File: src/rtl/adder_pkg.sv
// adder_pkg: shared stage-count and latency helpers for the pipelined Sklansky adders
package adder_pkg;

  function automatic int skla_gp(input int width);
    return (width > 1) ? $clog2(width) : 0;
  endfunction

  function automatic int skla_stages(input int width, input int lvl);
    return (skla_gp(width) + lvl - 1) / lvl;
  endfunction

  function automatic int skla_latency(input int width, input int lvl);
    return skla_stages(width, lvl) + 2;
  endfunction

  // Index of the last prefix level evaluated before the register of prefix stage k
  function automatic int skla_last_level(input int k, input int lvl, input int gp);
    return ((k * lvl < gp) ? k * lvl : gp) - 1;
  endfunction

endpackage

File: src/rtl/adder_skla_pipe_if.sv
// adder_skla_pipe_if: input and result valid/ready streams of the pipelined adder
interface adder_skla_pipe_if #(
  parameter int WIDTH     = 32,
  parameter int TAG_WIDTH = 1
);
  logic                 s_valid;
  logic                 s_ready;
  logic [WIDTH-1:0]     s_a;
  logic [WIDTH-1:0]     s_b;
  logic                 s_ci;
  logic                 s_sub;
  logic [TAG_WIDTH-1:0] s_tag;
  logic                 m_valid;
  logic                 m_ready;
  logic [WIDTH-1:0]     m_sum;
  logic                 m_co;
  logic                 m_ovf;
  logic [TAG_WIDTH-1:0] m_tag;

  modport master (
    output s_valid, s_a, s_b, s_ci, s_sub, s_tag, m_ready,
    input  s_ready, m_valid, m_sum, m_co, m_ovf, m_tag
  );

  modport slave (
    input  s_valid, s_a, s_b, s_ci, s_sub, s_tag, m_ready,
    output s_ready, m_valid, m_sum, m_co, m_ovf, m_tag
  );
endinterface

File: src/rtl/adder_skla_pipe_level.sv
// adder_skla_level: one combinational Sklansky level; bits with bit LEVEL set absorb the top of the lower block
module adder_skla_level #(
  parameter int WIDTH = 32,
  parameter int LEVEL = 0
) (
  input  logic [WIDTH-1:0] p_in,
  input  logic [WIDTH-1:0] g_in,
  output logic [WIDTH-1:0] p_out,
  output logic [WIDTH-1:0] g_out
);
  for (genvar j = 0; j < WIDTH; j++) begin : g_bit
    if (((j >> LEVEL) & 1) == 1) begin : g_comb
      localparam int LO = (j | ((1 << LEVEL) - 1)) - (1 << LEVEL);
      assign g_out[j] = g_in[j] | (p_in[j] & g_in[LO]);
      assign p_out[j] = p_in[j] & p_in[LO];
    end else begin : g_pass
      assign g_out[j] = g_in[j];
      assign p_out[j] = p_in[j];
    end
  end
endmodule

File: src/rtl/adder_skla_pipe.sv
// adder_skla_pipe: Sklansky prefix adder/subtractor, registered every LVL_PER_STAGE levels, lock-step valid/ready
module adder_skla_pipe
  import adder_pkg::*;
#(
  parameter int WIDTH         = 32,
  parameter int LVL_PER_STAGE = 2,
  parameter int TAG_WIDTH     = 1
) (
  input logic              clk,
  input logic              resetn,
  adder_skla_pipe_if.slave bus
);
  localparam int GP = skla_gp(WIDTH);
  localparam int N  = skla_stages(WIDTH, LVL_PER_STAGE);
  localparam int NL = (GP > 0) ? GP : 1;
  localparam int NP = (N > 1) ? N - 1 : 0;

  logic                          en;
  logic [WIDTH-1:0]              b_eff;
  logic [WIDTH-1:0]              p_in0;
  logic [WIDTH-1:0]              g_in0;
  logic                          c_in0;
  logic [N:0]                    v_q, v_d, cin_q, cin_d, am_q, am_d, bm_q, bm_d;
  logic [N:0][WIDTH-1:0]         p0_q, p0_d, g_q, g_d;
  logic [NP:0][WIDTH-1:0]        p_q, p_d;
  logic [N:0][TAG_WIDTH-1:0]     tag_q, tag_d;
  logic [NL-1:0][WIDTH-1:0]      li_p, li_g, lo_p, lo_g;
  logic [WIDTH:0]                carry;
  logic [WIDTH-1:0]              sum_d, m_sum_q;
  logic                          ovf_d, m_valid_q, m_co_q, m_ovf_q;
  logic [TAG_WIDTH-1:0]          m_tag_q;

  assign en          = !m_valid_q | bus.m_ready;
  assign bus.s_ready = en;
  assign b_eff       = bus.s_b ^ {WIDTH{bus.s_sub}};
  assign c_in0       = bus.s_ci ^ bus.s_sub;
  assign p_in0       = bus.s_a ^ b_eff;
  assign g_in0       = (bus.s_a & b_eff) | WIDTH'(p_in0[0] & c_in0);

  // Levels at a stage boundary read the stage register, the rest chain combinationally
  for (genvar i = 0; i < GP; i++) begin : g_lvl
    if (i % LVL_PER_STAGE == 0) begin : g_head
      assign li_p[i] = p_q[i / LVL_PER_STAGE];
      assign li_g[i] = g_q[i / LVL_PER_STAGE];
    end else begin : g_chain
      assign li_p[i] = lo_p[i - 1];
      assign li_g[i] = lo_g[i - 1];
    end
    adder_skla_level #(.WIDTH(WIDTH), .LEVEL(i)) u_lvl (
      .p_in (li_p[i]),
      .g_in (li_g[i]),
      .p_out(lo_p[i]),
      .g_out(lo_g[i])
    );
  end

  always_comb begin
    v_d      = '0;
    cin_d    = '0;
    am_d     = '0;
    bm_d     = '0;
    p0_d     = '0;
    g_d      = '0;
    p_d      = '0;
    tag_d    = '0;
    v_d[0]   = bus.s_valid;
    cin_d[0] = c_in0;
    am_d[0]  = bus.s_a[WIDTH-1];
    bm_d[0]  = b_eff[WIDTH-1];
    p0_d[0]  = p_in0;
    g_d[0]   = g_in0;
    p_d[0]   = p_in0;
    tag_d[0] = bus.s_tag;
    for (int k = 1; k <= N; k++) begin
      v_d[k]   = v_q[k-1];
      cin_d[k] = cin_q[k-1];
      am_d[k]  = am_q[k-1];
      bm_d[k]  = bm_q[k-1];
      p0_d[k]  = p0_q[k-1];
      tag_d[k] = tag_q[k-1];
      g_d[k]   = lo_g[skla_last_level(k, LVL_PER_STAGE, GP)];
    end
    for (int k = 1; k <= NP; k++) p_d[k] = lo_p[skla_last_level(k, LVL_PER_STAGE, GP)];
  end

  // G[j] is the carry out of bit j, so the carry vector is G shifted up over cin
  assign carry = {g_q[N], cin_q[N]};
  assign sum_d = p0_q[N] ^ carry[WIDTH-1:0];
  assign ovf_d = (am_q[N] == bm_q[N]) & (sum_d[WIDTH-1] != am_q[N]);

  always_ff @(posedge clk or negedge resetn) begin
    if (!resetn) begin
      v_q       <= '0;
      cin_q     <= '0;
      am_q      <= '0;
      bm_q      <= '0;
      p0_q      <= '0;
      g_q       <= '0;
      p_q       <= '0;
      tag_q     <= '0;
      m_valid_q <= 1'b0;
      m_sum_q   <= '0;
      m_co_q    <= 1'b0;
      m_ovf_q   <= 1'b0;
      m_tag_q   <= '0;
    end else if (en) begin
      v_q       <= v_d;
      cin_q     <= cin_d;
      am_q      <= am_d;
      bm_q      <= bm_d;
      p0_q      <= p0_d;
      g_q       <= g_d;
      p_q       <= p_d;
      tag_q     <= tag_d;
      m_valid_q <= v_q[N];
      if (v_q[N]) begin
        m_sum_q <= sum_d;
        m_co_q  <= carry[WIDTH];
        m_ovf_q <= ovf_d;
        m_tag_q <= tag_q[N];
      end
    end
  end

  assign bus.m_valid = m_valid_q;
  assign bus.m_sum   = m_sum_q;
  assign bus.m_co    = m_co_q;
  assign bus.m_ovf   = m_ovf_q;
  assign bus.m_tag   = m_tag_q;
endmodule
File: src/flat_wrapper.sv
// flat-port wrapper written by rule: the top's interface ports become plain ports
module adder_skla_pipe_flat import adder_pkg::*;
#(
  parameter int WIDTH         = 32,
  parameter int LVL_PER_STAGE = 2,
  parameter int TAG_WIDTH     = 1
)
  (clk, resetn, bus_s_valid, bus_s_a, bus_s_b, bus_s_ci, bus_s_sub, bus_s_tag, bus_m_ready, bus_s_ready, bus_m_valid, bus_m_sum, bus_m_co, bus_m_ovf, bus_m_tag);
  adder_skla_pipe_if #(.WIDTH(WIDTH), .TAG_WIDTH(TAG_WIDTH)) bus_i ();
  input logic clk;
  input logic resetn;
  input wire logic [$bits(bus_i.s_valid)-1:0] bus_s_valid;
  input wire logic [$bits(bus_i.s_a)-1:0] bus_s_a;
  input wire logic [$bits(bus_i.s_b)-1:0] bus_s_b;
  input wire logic [$bits(bus_i.s_ci)-1:0] bus_s_ci;
  input wire logic [$bits(bus_i.s_sub)-1:0] bus_s_sub;
  input wire logic [$bits(bus_i.s_tag)-1:0] bus_s_tag;
  input wire logic [$bits(bus_i.m_ready)-1:0] bus_m_ready;
  output wire logic [$bits(bus_i.s_ready)-1:0] bus_s_ready;
  output wire logic [$bits(bus_i.m_valid)-1:0] bus_m_valid;
  output wire logic [$bits(bus_i.m_sum)-1:0] bus_m_sum;
  output wire logic [$bits(bus_i.m_co)-1:0] bus_m_co;
  output wire logic [$bits(bus_i.m_ovf)-1:0] bus_m_ovf;
  output wire logic [$bits(bus_i.m_tag)-1:0] bus_m_tag;
  assign bus_i.s_valid = bus_s_valid;
  assign bus_i.s_a = bus_s_a;
  assign bus_i.s_b = bus_s_b;
  assign bus_i.s_ci = bus_s_ci;
  assign bus_i.s_sub = bus_s_sub;
  assign bus_i.s_tag = bus_s_tag;
  assign bus_i.m_ready = bus_m_ready;
  assign bus_s_ready = bus_i.s_ready;
  assign bus_m_valid = bus_i.m_valid;
  assign bus_m_sum = bus_i.m_sum;
  assign bus_m_co = bus_i.m_co;
  assign bus_m_ovf = bus_i.m_ovf;
  assign bus_m_tag = bus_i.m_tag;
  adder_skla_pipe #(.WIDTH(WIDTH), .LVL_PER_STAGE(LVL_PER_STAGE), .TAG_WIDTH(TAG_WIDTH)) u_core (.clk(clk), .resetn(resetn), .bus(bus_i));
endmodule
File: config.mk
export PLATFORM = asap7
export DESIGN_NAME = adder_skla_pipe_flat
export DESIGN_NICKNAME = d
export VERILOG_FILES = /design/src/rtl/adder_pkg.sv /design/src/rtl/adder_skla_pipe_if.sv /design/src/rtl/adder_skla_pipe_level.sv /design/src/rtl/adder_skla_pipe.sv /design/src/flat_wrapper.sv
export SDC_FILE = /design/constraint.sdc
export NUM_CORES = 1
export LEC_CHECK = 0
export BUFFER_PORTS_ARGS = -buffer_cell BUFx2_ASAP7_75t_R
export CORE_MARGIN = 1
export CORE_UTILIZATION = 55
export CORNER = BC
export DETAILED_ROUTE_END_ITERATION = 6
export GPL_TIMING_DRIVEN = 0
export PLACE_DENSITY = 0.85
export SYNTH_ARGS = -nofsm -noshare
export SYNTH_HDL_FRONTEND = slang
export SYNTH_SLANG_ARGS = --single-unit
File: constraint.sdc
# times in ps, capacitances in fF
create_clock -name clk -period 160 [get_ports clk]
set_input_delay 32 -clock clk [delete_from_list [all_inputs] [get_ports clk]]
set_output_delay 32 -clock clk [all_outputs]
set_load 0.5 [all_outputs]
==> results.yml, run 1 <==
detailed_routing:
  routed_wl_um: 6070
  drt_first_pass_iters: 4
  antenna_violating_nets_post_route: 0
  wire_per_inst_um: 2.753
  drt_iter0_drc: 569
  drt-vias-per-instance: 7.488
  drc_violations_left: 0
  vias: 16511
worst_setup_path:
  path_common_cell: "BUFx12f"
  crit_path_cell_trace: "NOR2x2, INVx4, BUFx12f, BUFx12f, BUFx6f"
  rr_startpoint: "u_core.bus.m_valid"
  timing.critical_path.to_type: "primary output"
  crit_path_max_incr_delay_ps: 50
  timing.critical_path.from: "u_core.bus.m_valid"
  cp_num_buf_inv: 4
  critical_path.slowest_cell: "DFFASRHQNx1"
  worst_setup_path_start_kind: "register"
  timing.setup.critical_path_class: "reg2out"
  crit_family: "flip-flops"
  timing.critical_path.required_ps: 128
  cp_data_arrival_time_ps: 196
  worst-path-max-fanout: 2
cells_and_area:
  area_delta_synth_final_pct: 33.97
  final_nets: 2103
  ff_latch_area_um2: 131.9
  fillCellCount: 1447
  antenna_diode_instance_count: 0
  multi_input_area_um2: 99.63
  final_layout_size_suffix_gt1_frac: 0.4083
  final_cell_mix: "DFFASRHQNx1 (348), TIEHIx1 (348), BUFx2 (257)"
pwr:
  swShare: 0.3379
  power.clock.fraction: 0.158
  power.combinational.fraction: 0.419
  internal_power_w: 0.01031
  post-layout-total-power_w: 0.01557
  peakVddDrop_v: 0.01563
  power_per_cell_area_nw_per_um2: 49900
  seqPwrFrac: 0.423
  net_switching_component_of_the_power_w: 0.005262
  leakage_nw: 168.7
timing:
  grt_setup_unrepaired: "yes"
  worstMarginPinSlew_ps: 230.4
  report.final.slew_viol_count: 0
  finalSetupViolCount: 434
  max-slew-margin-rel: 0.2800
  setup_ws_ps: -67.50
  post_route_skew_ps: 5.377
  fin_crit_ps: 227.5
  layout_worst_path_cycle_share: 1.422
  fmax_ghz: 4.396
  hold_slack_ps: 0.09499
  finalHoldViolCount: 0
global_route:
  pin_count_of_the_biggest_net_entering_global_routing: 117
  globalRoute.totalOverflow: 0
  grt_pass1_wl_um: 7513
  grt_pass1_vias: 13879
  grt_util_all_layers: 0.1144
placement:
  port_buffers: 106
  detailed_place_hpwl_um: 3502
  finalWeightedCongestion: 0.5956
die:
  die_boundary_width_um: 22.58
  std_cell_rows: 75
  io_pins: 108
  die-area_um2: 509.9
  floorplan.initialDensity: 0.5606
  core_area_um2: 415.5
  chip_height_um: 22.58
run_status:
  failed_checks: "setup timing"
  outcome: "complete, but fails checks"
synthesis:
  syn-instance-count: 1318
  mappedNetlistArea_um2: 233.0
  synth_top_cells_by_area: "DFFASRHQNx1 (57%), AOI21x1 (11%), AND2x2 (6.3%), OAI21x1 (2.9%), OR3x1 (2.7%)"
  synth_seq_area_share: 0.5663
  postSynthRegisterBits: 348
  yosysUniqueCellTypes: 29
  synthesis.area_per_instance_um2: 0.1768
  synth_top_cell_by_area: "DFFASRHQNx1"
  yosys_warnings: 1
  synth_largest_type_area_fraction: 0.5663
clock_network:
  clock_tree_from_tritoncts: "done"
  ctsRootBufferMaster: "BUFx4"
  sinks_on_the_clock_net: 348
  path_clk_slew_ps: 12
  ctsHtreeMaxLevel: 2
  cts_max_path_buffers: 3
  clk_latency_ps: 74
  tritoncts_buffer_count: 37
worst_hold_path:
  hold_path_class: "in2async"
run:
  maxCapViolCount: 0
repair_timing:
| item | CTS | global route |
|---|---|---|
| hold buffers | 135 | 3 |
| hold endpoints to repair | 133 | 3 |
| resized for setup | 73 | 397 |
| cloned | 1 | 43 |
| setup buffers | 5 | 34 |
| endpoints found under the setup margin | 383 | 449 |
| pin swaps | 2 | 63 |
kinds of logic (layout without fill, tap and decap cells):
| group | after synthesis | after routing | share of synthesized area |
|---|---|---|---|
| XOR/XNOR | 97 | 97 | 0.06847 |
| flip-flops | 348 | 348 | 0.5663 |
| other | 1 | 348 | 0.0001878 |
| buffers and inverters | 155 | 544 | 0.04769 |
| AO/OA/AOI/OAI | 413 | 413 | 0.2010 |
| AND/OR/NAND/NOR | 304 | 305 | 0.1163 |
registers in the layout, indices dropped and copies added (netlist names):
register / flops
u_core.bus.m_co: 1
u_core.bus.m_valid: 1
u_core.cin_q: 4
u_core.bus.m_sum: 32
u_core.p0_d: 86
u_core.bm_q: 4
u_core.carry: 32
u_core.v_q: 4
u_core.tag_d: 3
u_core.am_q: 4
u_core.tag_q: 1
u_core.g_q: 96
u_core.li_p: 46
u_core.bus.m_tag: 1
u_core.p0_q: 32
u_core.bus.m_ovf: 1
worst paths after layout:
check	end	slack [ps]	depth (start not counted)
worst max-delay path	bus_s_ready	-67	5
worst min-delay path	u_core.p0_d[58]	0.09	4
worst max register to register	u_core.li_p[74]	-60	8
worst min register to register	u_core.p0_q[110]	38	1
max in group asynchronous	u_core.p0_d[109]	-12	6
min in group clk	u_core.cin_q[0]	2	4
worst reg2reg max path, stage by stage, from the launching register on:
cell and delay (ps):
DFFASRHQNx1 50, NOR2x2 20, BUFx3 20, BUFx6f 15, BUFx12f 17, BUFx12f 18, BUFx12f 24, OR4x1 33
OAI21x1 8
metal layers:
metal	track usage	up-vias	part of all wire	routed length, um
M5	0.01950	12	0.039	234
M6	0	0	0.0015	9
M1	-	5435	-	-
M7	0	-	0	0
M4	0.02451	201	0.14	872
M3	0.2423	1682	0.53	3238
M2	0.2752	9181	0.28	1715
stage by stage:
| step | util | setup slack, ps | instances | instance area (um^2) | TNS [ps] |
|---|---|---|---|---|---|
| after global routing | 0.7511 | -73.76 | 2205 | 312.1 | -16959 |
| after floorplan | - | 2.147 | 1665 | 248.1 | 0 |
| after detailed placement | 0.6291 | -35.76 | 1924 | 261.4 | -7194 |
| after global placement | 0.6263 | -314.6 | 1921 | 260.2 | -102979 |
| final | 0.7511 | -67.50 | 2205 | 312.1 | -15079 |
| after CTS | 0.6803 | -63.93 | 2127 | 282.7 | -8291 |
power by group through the flow:
stage / Sequential (W) / Combinational [W] / Clock (W)
2_1_floorplan: 0.00619 / 0.00401 / 0
3_3_place_gp: 0.00646 / 0.00467 / 0
3_5_place_dp: 0.00642 / 0.00476 / 0
4_1_cts: 0.00635 / 0.00500 / 0.00241
5_1_grt: 0.00664 / 0.00674 / 0.00252
6_report: 0.00659 / 0.00653 / 0.00245
synthesized netlist by cell type (all sizes together):
cell,number
OR4,7
DFFASRHQN,348
TIEHI,1
NOR2,29
NAND2,15
AND3,1
INV,70
AND2,168
OAI22,8
OR3,74
NAND3,1
AO31,1
OA21,62
OR2,2
OR5,7
XNOR2,64
BUF,85
AOI21,213
OA211,45
OAI21,57
XOR2,33
AO21,27
cell type report:
| type | instances | area share |
|---|---|---|
| Multi-Input combinational cell | 815 | 0.3192 |
| Sequential cell | 348 | 0.4227 |
| Buffer | 83 | 0.04854 |
| Clock inverter | 1 | 0.0002336 |
| Inverter | 70 | 0.009998 |
| Tap cell | 150 | 0.01402 |
| Clock buffer | 61 | 0.02766 |
| Tie cell | 348 | 0.04877 |
| Timing Repair Buffer | 329 | 0.1089 |
Note: power is estimated with default switching activity, not from simulation.
==> run 2: changes to the inputs <==
- REMOVE_ABC_BUFFERS: unset -> 1
==> results.yml, run 2 (synthesis gave the netlist of run 1 again) <==
run:
  maxCapViolCount: 0
cells_and_area:
  ff_latch_area_um2: 131.9
  final_cell_mix: "DFFASRHQNx1 (348), TIEHIx1 (348), BUFx2 (284)"
  finish.utilization: 0.7283
  final_layout_size_suffix_gt1_frac: 0.4072
  final_nets: 2108
  area_delta_synth_final_pct: 29.90
  flip_flop_count_of_the_largest_register_all_copies_and_words_added: 96
  antenna_diode_instance_count: 0
  multi_input_area_um2: 91.02
  largest_register: "u_core.g_q"
  fillCellCount: 1642
timing:
  max-slew-margin-rel: -0.03873
  post_route_skew_ps: 4.938
  layout_worst_path_cycle_share: 1.624
  finalSetupViolCount: 384
  report.final.slew_viol_count: 27
  grt_setup_unrepaired: "yes"
  fin_crit_ps: 259.8
  worstMarginPinSlew_ps: 332.4
  hold_slack_ps: 4.457
  fmax_ghz: 3.849
  finalHoldViolCount: 0
  setup_ws_ps: -99.78
worst_setup_path:
  critical_path.reg2reg.endpoint: "u_core.g_q[39]"
  rr_startpoint: "u_core.bus.m_valid"
  path_common_cell: "BUFx16f"
  worst-path-max-fanout: 2
  crit_path_cell_trace: "NOR2x2, BUFx16f, BUFx16f, BUFx16f, CKINVDCx20, BUFx24, BUFx6f"
  timing.critical_path.depth: 7
  timing.critical_path.required_ps: 128
  critical_path.slowest_cell: "DFFASRHQNx1"
  crit_path_max_incr_delay_ps: 50
  rrSetupSlack_ps: -84
  timing.critical_path.to_type: "primary output"
  cp_num_buf_inv: 6
  crit_family: "buffers and inverters"
  timing.setup.critical_path_class: "reg2out"
  worst_setup_path_start_kind: "register"
  cp_data_arrival_time_ps: 228
  r2r_cells: 10
clock_network:
  cts_max_path_buffers: 3
  clk_latency_ps: 74
  clock_tree_from_tritoncts: "done"
  sinks_on_the_clock_net: 348
  path_clk_slew_ps: 12
  ctsRootBufferMaster: "BUFx4"
  tritoncts_buffer_count: 40
  ctsHtreeMaxLevel: 2
run_status:
  outcome: "complete, but fails checks"
  failed_checks: "slew limit, setup timing"
detailed_routing:
  drc_violations_left: 0
  antenna_violating_nets_post_route: 0
  drt-vias-per-instance: 7.055
  routed_wl_um: 5065
  wire_per_inst_um: 2.284
  vias: 15648
  drt_first_pass_iters: 4
  drt_iter0_drc: 406
die:
  die_boundary_width_um: 22.58
  floorplan.initialDensity: 0.5606
  std_cell_rows: 75
  io_pins: 108
  core_area_um2: 415.5
  chip_height_um: 22.58
  die-area_um2: 509.9
pwr:
  peakVddDrop_v: 0.01591
  leakage_nw: 154.6
  post-layout-total-power_w: 0.01503
  power_per_cell_area_nw_per_um2: 49670
global_route:
  pin_count_of_the_biggest_net_entering_global_routing: 127
  globalRoute.totalOverflow: 0
  grt_util_all_layers: 0.1091
  grt_pass1_vias: 13960
  grt_pass1_wl_um: 7220
placement:
  detailed_place_hpwl_um: 2322
  port_buffers: 107
  post-place-ws_ps: -212.8
  finalWeightedCongestion: 0.5393
worst_hold_path:
  worstHoldEndpoint: "u_core.g_q[23]"
  min-delay-start: "bus_s_a[23]"
  min_delay_path_depth: 6
  hold_path_class: "in2reg"
[run 2: cell count changes in the layout (fill, tap and decap cells not counted), sizes merged]
cell	delta
INV	+8
CKINVDC	+1
NOR2	+1
BUF	+3
[run 2: worst reg2reg max path, stage delays in order (launching register included)]
cell and delay, ps:
DFFASRHQNx1 50, NOR2x2 15, BUFx16f 18, BUFx16f 15, BUFx16f 16, CKINVDCx20 9, BUFx3 16, BUFx12f 16
BUFx24 32, OA211x2 32, AOI21x1 10
[run 2: layout make-up]
cell class / count / area share
flip-flops and latches: 348 / 0.4359
multi-input cells: 816 / 0.3008
repair buffers: 408 / 0.1466
tie cells: 348 / 0.05030
clock buffers: 68 / 0.03623
well taps: 150 / 0.01445
inverters: 70 / 0.01180
repair inverters: 5 / 0.002698
clock inverters: 5 / 0.001253
[run 2: metal layers]
layer  wire length, um  global-route usage  vias to the layer above
M1                   -                   -                     5450
M2                1550              0.2520                     8883
M3                2714              0.2336                     1183
M4                 654             0.02283                      132
M5                 145             0.02695                        0
M6                   0                   0                        0
M7                   0                   0                        -
[run 2: per-stage QoR]
stage / std cells / TNS, ps / area [um^2]
after floorplan: 1580 / -294637 / 240.1
after global routing: 2218 / -25251 / 302.6
after detailed placement: 1849 / -48751 / 256.8
after CTS: 2135 / -20531 / 290.8
final: 2218 / -22516 / 302.6
after global placement: 1837 / -507460 / 252.3
[run 2: repair_timing]
item	4_1_cts	5_1_grt
gates cloned	29	16
hold buffers	153	18
endpoints found under the setup margin	384	383
endpoints found under the hold margin	171	16
setup buffers	31	51
pin swaps	7	19
[run 2: worst max path at each step]
stage / from / endpoint / slack, ps
after floorplan: u_core.bus.m_valid / u_core.carry[17] / -1003
after global placement: u_core.bus.m_valid / u_core.g_q[73] / -1417
after detailed placement: u_core.bus.m_valid / u_core.g_q[79] / -213
after CTS: u_core.bus.m_valid / bus_s_ready / -101
after global routing: u_core.bus.m_valid / bus_s_ready / -114
final: u_core.bus.m_valid / bus_s_ready / -100
[run 2: report_power, final]
part / internal [W] / switching [W] / total (W)
sequential: 0.00518 / 0.00120 / 0.00638
combinational: 0.00328 / 0.00242 / 0.00570
clock: 0.00176 / 0.00120 / 0.00295
total: 0.0102 / 0.00481 / 0.0150
==> run 3: changes to the inputs <==
- BUFFER_PORTS_ARGS: -buffer_cell BUFx2_ASAP7_75t_R -> -buffer_cell BUFx4_ASAP7_75t_R
- CTS_CLUSTER_DIAMETER: unset -> 40
==> results.yml, run 3 (synthesis gave the netlist of run 1 again) <==
cells_and_area:
  final_cell_mix: "DFFASRHQNx1 (348), TIEHIx1 (348), AOI21x1 (213)"
  multi_input_area_um2: 91.37
  fillCellCount: 1648
  area_delta_synth_final_pct: 30.68
  final_layout_size_suffix_gt1_frac: 0.4002
  largest_register: "u_core.g_q"
  flip_flop_count_of_the_largest_register_all_copies_and_words_added: 96
  stdcell_area_um2: 304.4
  final_nets: 2074
  ff_latch_area_um2: 131.9
  antenna_diode_instance_count: 0
die:
  floorplan.initialDensity: 0.5606
  die_boundary_width_um: 22.58
  std_cell_rows: 75
  io_pins: 108
  core_area_um2: 415.5
  chip_height_um: 22.58
  die-area_um2: 509.9
detailed_routing:
  antenna_violating_nets_post_route: 0
  drt-vias-per-instance: 7.059
  drt_iter0_drc: 366
  m2_length_um: 1593
  drt_first_pass_iters: 4
  drc_violations_left: 0
  vias: 15382
  m3_wirelength_um: 2617
  top_layer: "M5"
  m4_length_um: 646
  routed_wl_um: 4995
  wire_per_inst_um: 2.292
worst_setup_path:
  r2r_cells: 13
  worst_setup_path_start_kind: "register"
  timing.critical_path.from: "u_core.bus.m_valid"
  rr_startpoint: "u_core.bus.m_valid"
  timing.critical_path.to_type: "register"
  cp_data_arrival_time_ps: 320
  endpoint_of_the_worst_setup_timing_path: "u_core.g_q[78]"
  timing.setup.critical_path_class: "reg2reg"
  rrSetupSlack_ps: -103
  critical_path.reg2reg.endpoint: "u_core.g_q[78]"
  worst-path-max-fanout: 8
  timing.critical_path.required_ps: 217
timing:
  setup_ws_ps: -102.8
  layout_worst_path_cycle_share: 1.643
  fin_crit_ps: 262.8
  timing.setup.tns_ps: -26237
  post_route_skew_ps: 5.068
  fmax_ghz: 3.805
  grt_setup_unrepaired: "yes"
  finalSetupViolCount: 385
  max-slew-margin-rel: -0.08918
  worstMarginPinSlew_ps: 348.5
  finalHoldViolCount: 1
  report.final.slew_viol_count: 39
  hold_slack_ps: -2.211
global_route:
  grt_pass1_vias: 14368
  grt_util_all_layers: 0.1170
  globalRoute.totalOverflow: 0
  pin_count_of_the_biggest_net_entering_global_routing: 128
  grt_pass1_wl_um: 7665
run:
  maxCapViolCount: 0
placement:
  port_buffers: 107
  postPlaceCellArea_um2: 259.9
  post-place-ws_ps: -206.8
  finalWeightedCongestion: 0.5358
  detailed_place_hpwl_um: 2346
pwr:
  net_switching_component_of_the_power_w: 0.004786
  power_per_cell_area_nw_per_um2: 49060
  power.combinational.fraction: 0.399
  internal_power_w: 0.01015
  peakVddDrop_v: 0.01563
  leakage_nw: 159.1
  power.clock.fraction: 0.174
  seqPwrFrac: 0.427
  swShare: 0.3204
clock_network:
  tritoncts_buffer_count: 40
  ctsHtreeMaxLevel: 2
  clock_tree_from_tritoncts: "done"
  sinks_on_the_clock_net: 348
  clk_latency_ps: 74
  cts_max_path_buffers: 3
  ctsRootBufferMaster: "BUFx4"
  path_clk_slew_ps: 12
run_status:
  failed_checks: "hold timing, slew limit, setup timing"
  outcome: "complete, but fails checks"
worst_hold_path:
  hold_path_class: "in2async"
[run 3: changes by cell type in the layout (fill, tap and decap cells not counted), sizes merged]
cell	change
BUF	-37
INV	-2
[run 3: cell type report]
cell class / instances / share of cell area
inverter: 70 / 0.01173
clock inverter: 3 / 0.0007184
tie: 348 / 0.05000
clock buffer: 65 / 0.03099
timing repair buffer: 374 / 0.1568
timing repair inverter: 5 / 0.001964
sequential: 348 / 0.4333
tap: 150 / 0.01437
multi-input combinational: 816 / 0.3001
[run 3: metal layers]
metal | GRT usage | vias to the layer above
M1 | - | 5384
M2 | 0.2706 | 8757
M3 | 0.2505 | 1099
M4 | 0.02719 | 142
M5 | 0.02545 | 0
M6 | 0 | 0
M7 | 0 | -
[run 3: worst min path at each step]
stage	end	slack [ps]
5_1_grt	u_core.p0_d[36]	0.07
3_5_place_dp	u_core.li_p[150]	37
6_report	u_core.bus.m_sum[26]	-2
3_3_place_gp	u_core.li_p[69]	37
4_1_cts	u_core.p0_d[34]	0.6
2_1_floorplan	u_core.am_q[0]	15
[run 3: what timing repair did]
action,CTS,global route
pin swaps,6,12
endpoints found under the setup margin,383,385
setup buffers,50,29
hold buffers,130,4
gates cloned,46,7
hold endpoints to repair,167,6
[run 3: critical path: stages, from the launching register on]
cell,delay [ps]
DFFASRHQNx1,49
NOR2x2,15
BUFx16f,17
BUFx16f,13
BUFx16f,14
CKINVDCx20,7
BUFx3,12
BUFx6f,12
BUFx12f,12
BUFx12f,14
BUFx12f,17
BUFx12f,13
OA211x2,26
AOI21x1,9
[run 3: stage by stage]
step                instances    util  hold WS (ps)  total power (W)
floorplan                1580       -         15.10         0.009188
global placement         1837  0.6147         37.10         0.008062
detailed placement       1849  0.6255         37.21          0.01091
CTS                      2143  0.7176        0.5738          0.01463
global route             2179  0.7326       0.06898          0.01537
finish                   2179  0.7326        -2.211          0.01494
[run 3: power groups by stage]
stage | Sequential (W) | Clock (W) | Combinational [W]
floorplan | 0.00567 | 0 | 0.00352
global placement | 0.00487 | 0 | 0.00319
detailed placement | 0.00637 | 0 | 0.00453
CTS | 0.00635 | 0.00260 | 0.00568
global route | 0.00646 | 0.00272 | 0.00619
finish | 0.00638 | 0.00260 | 0.00596
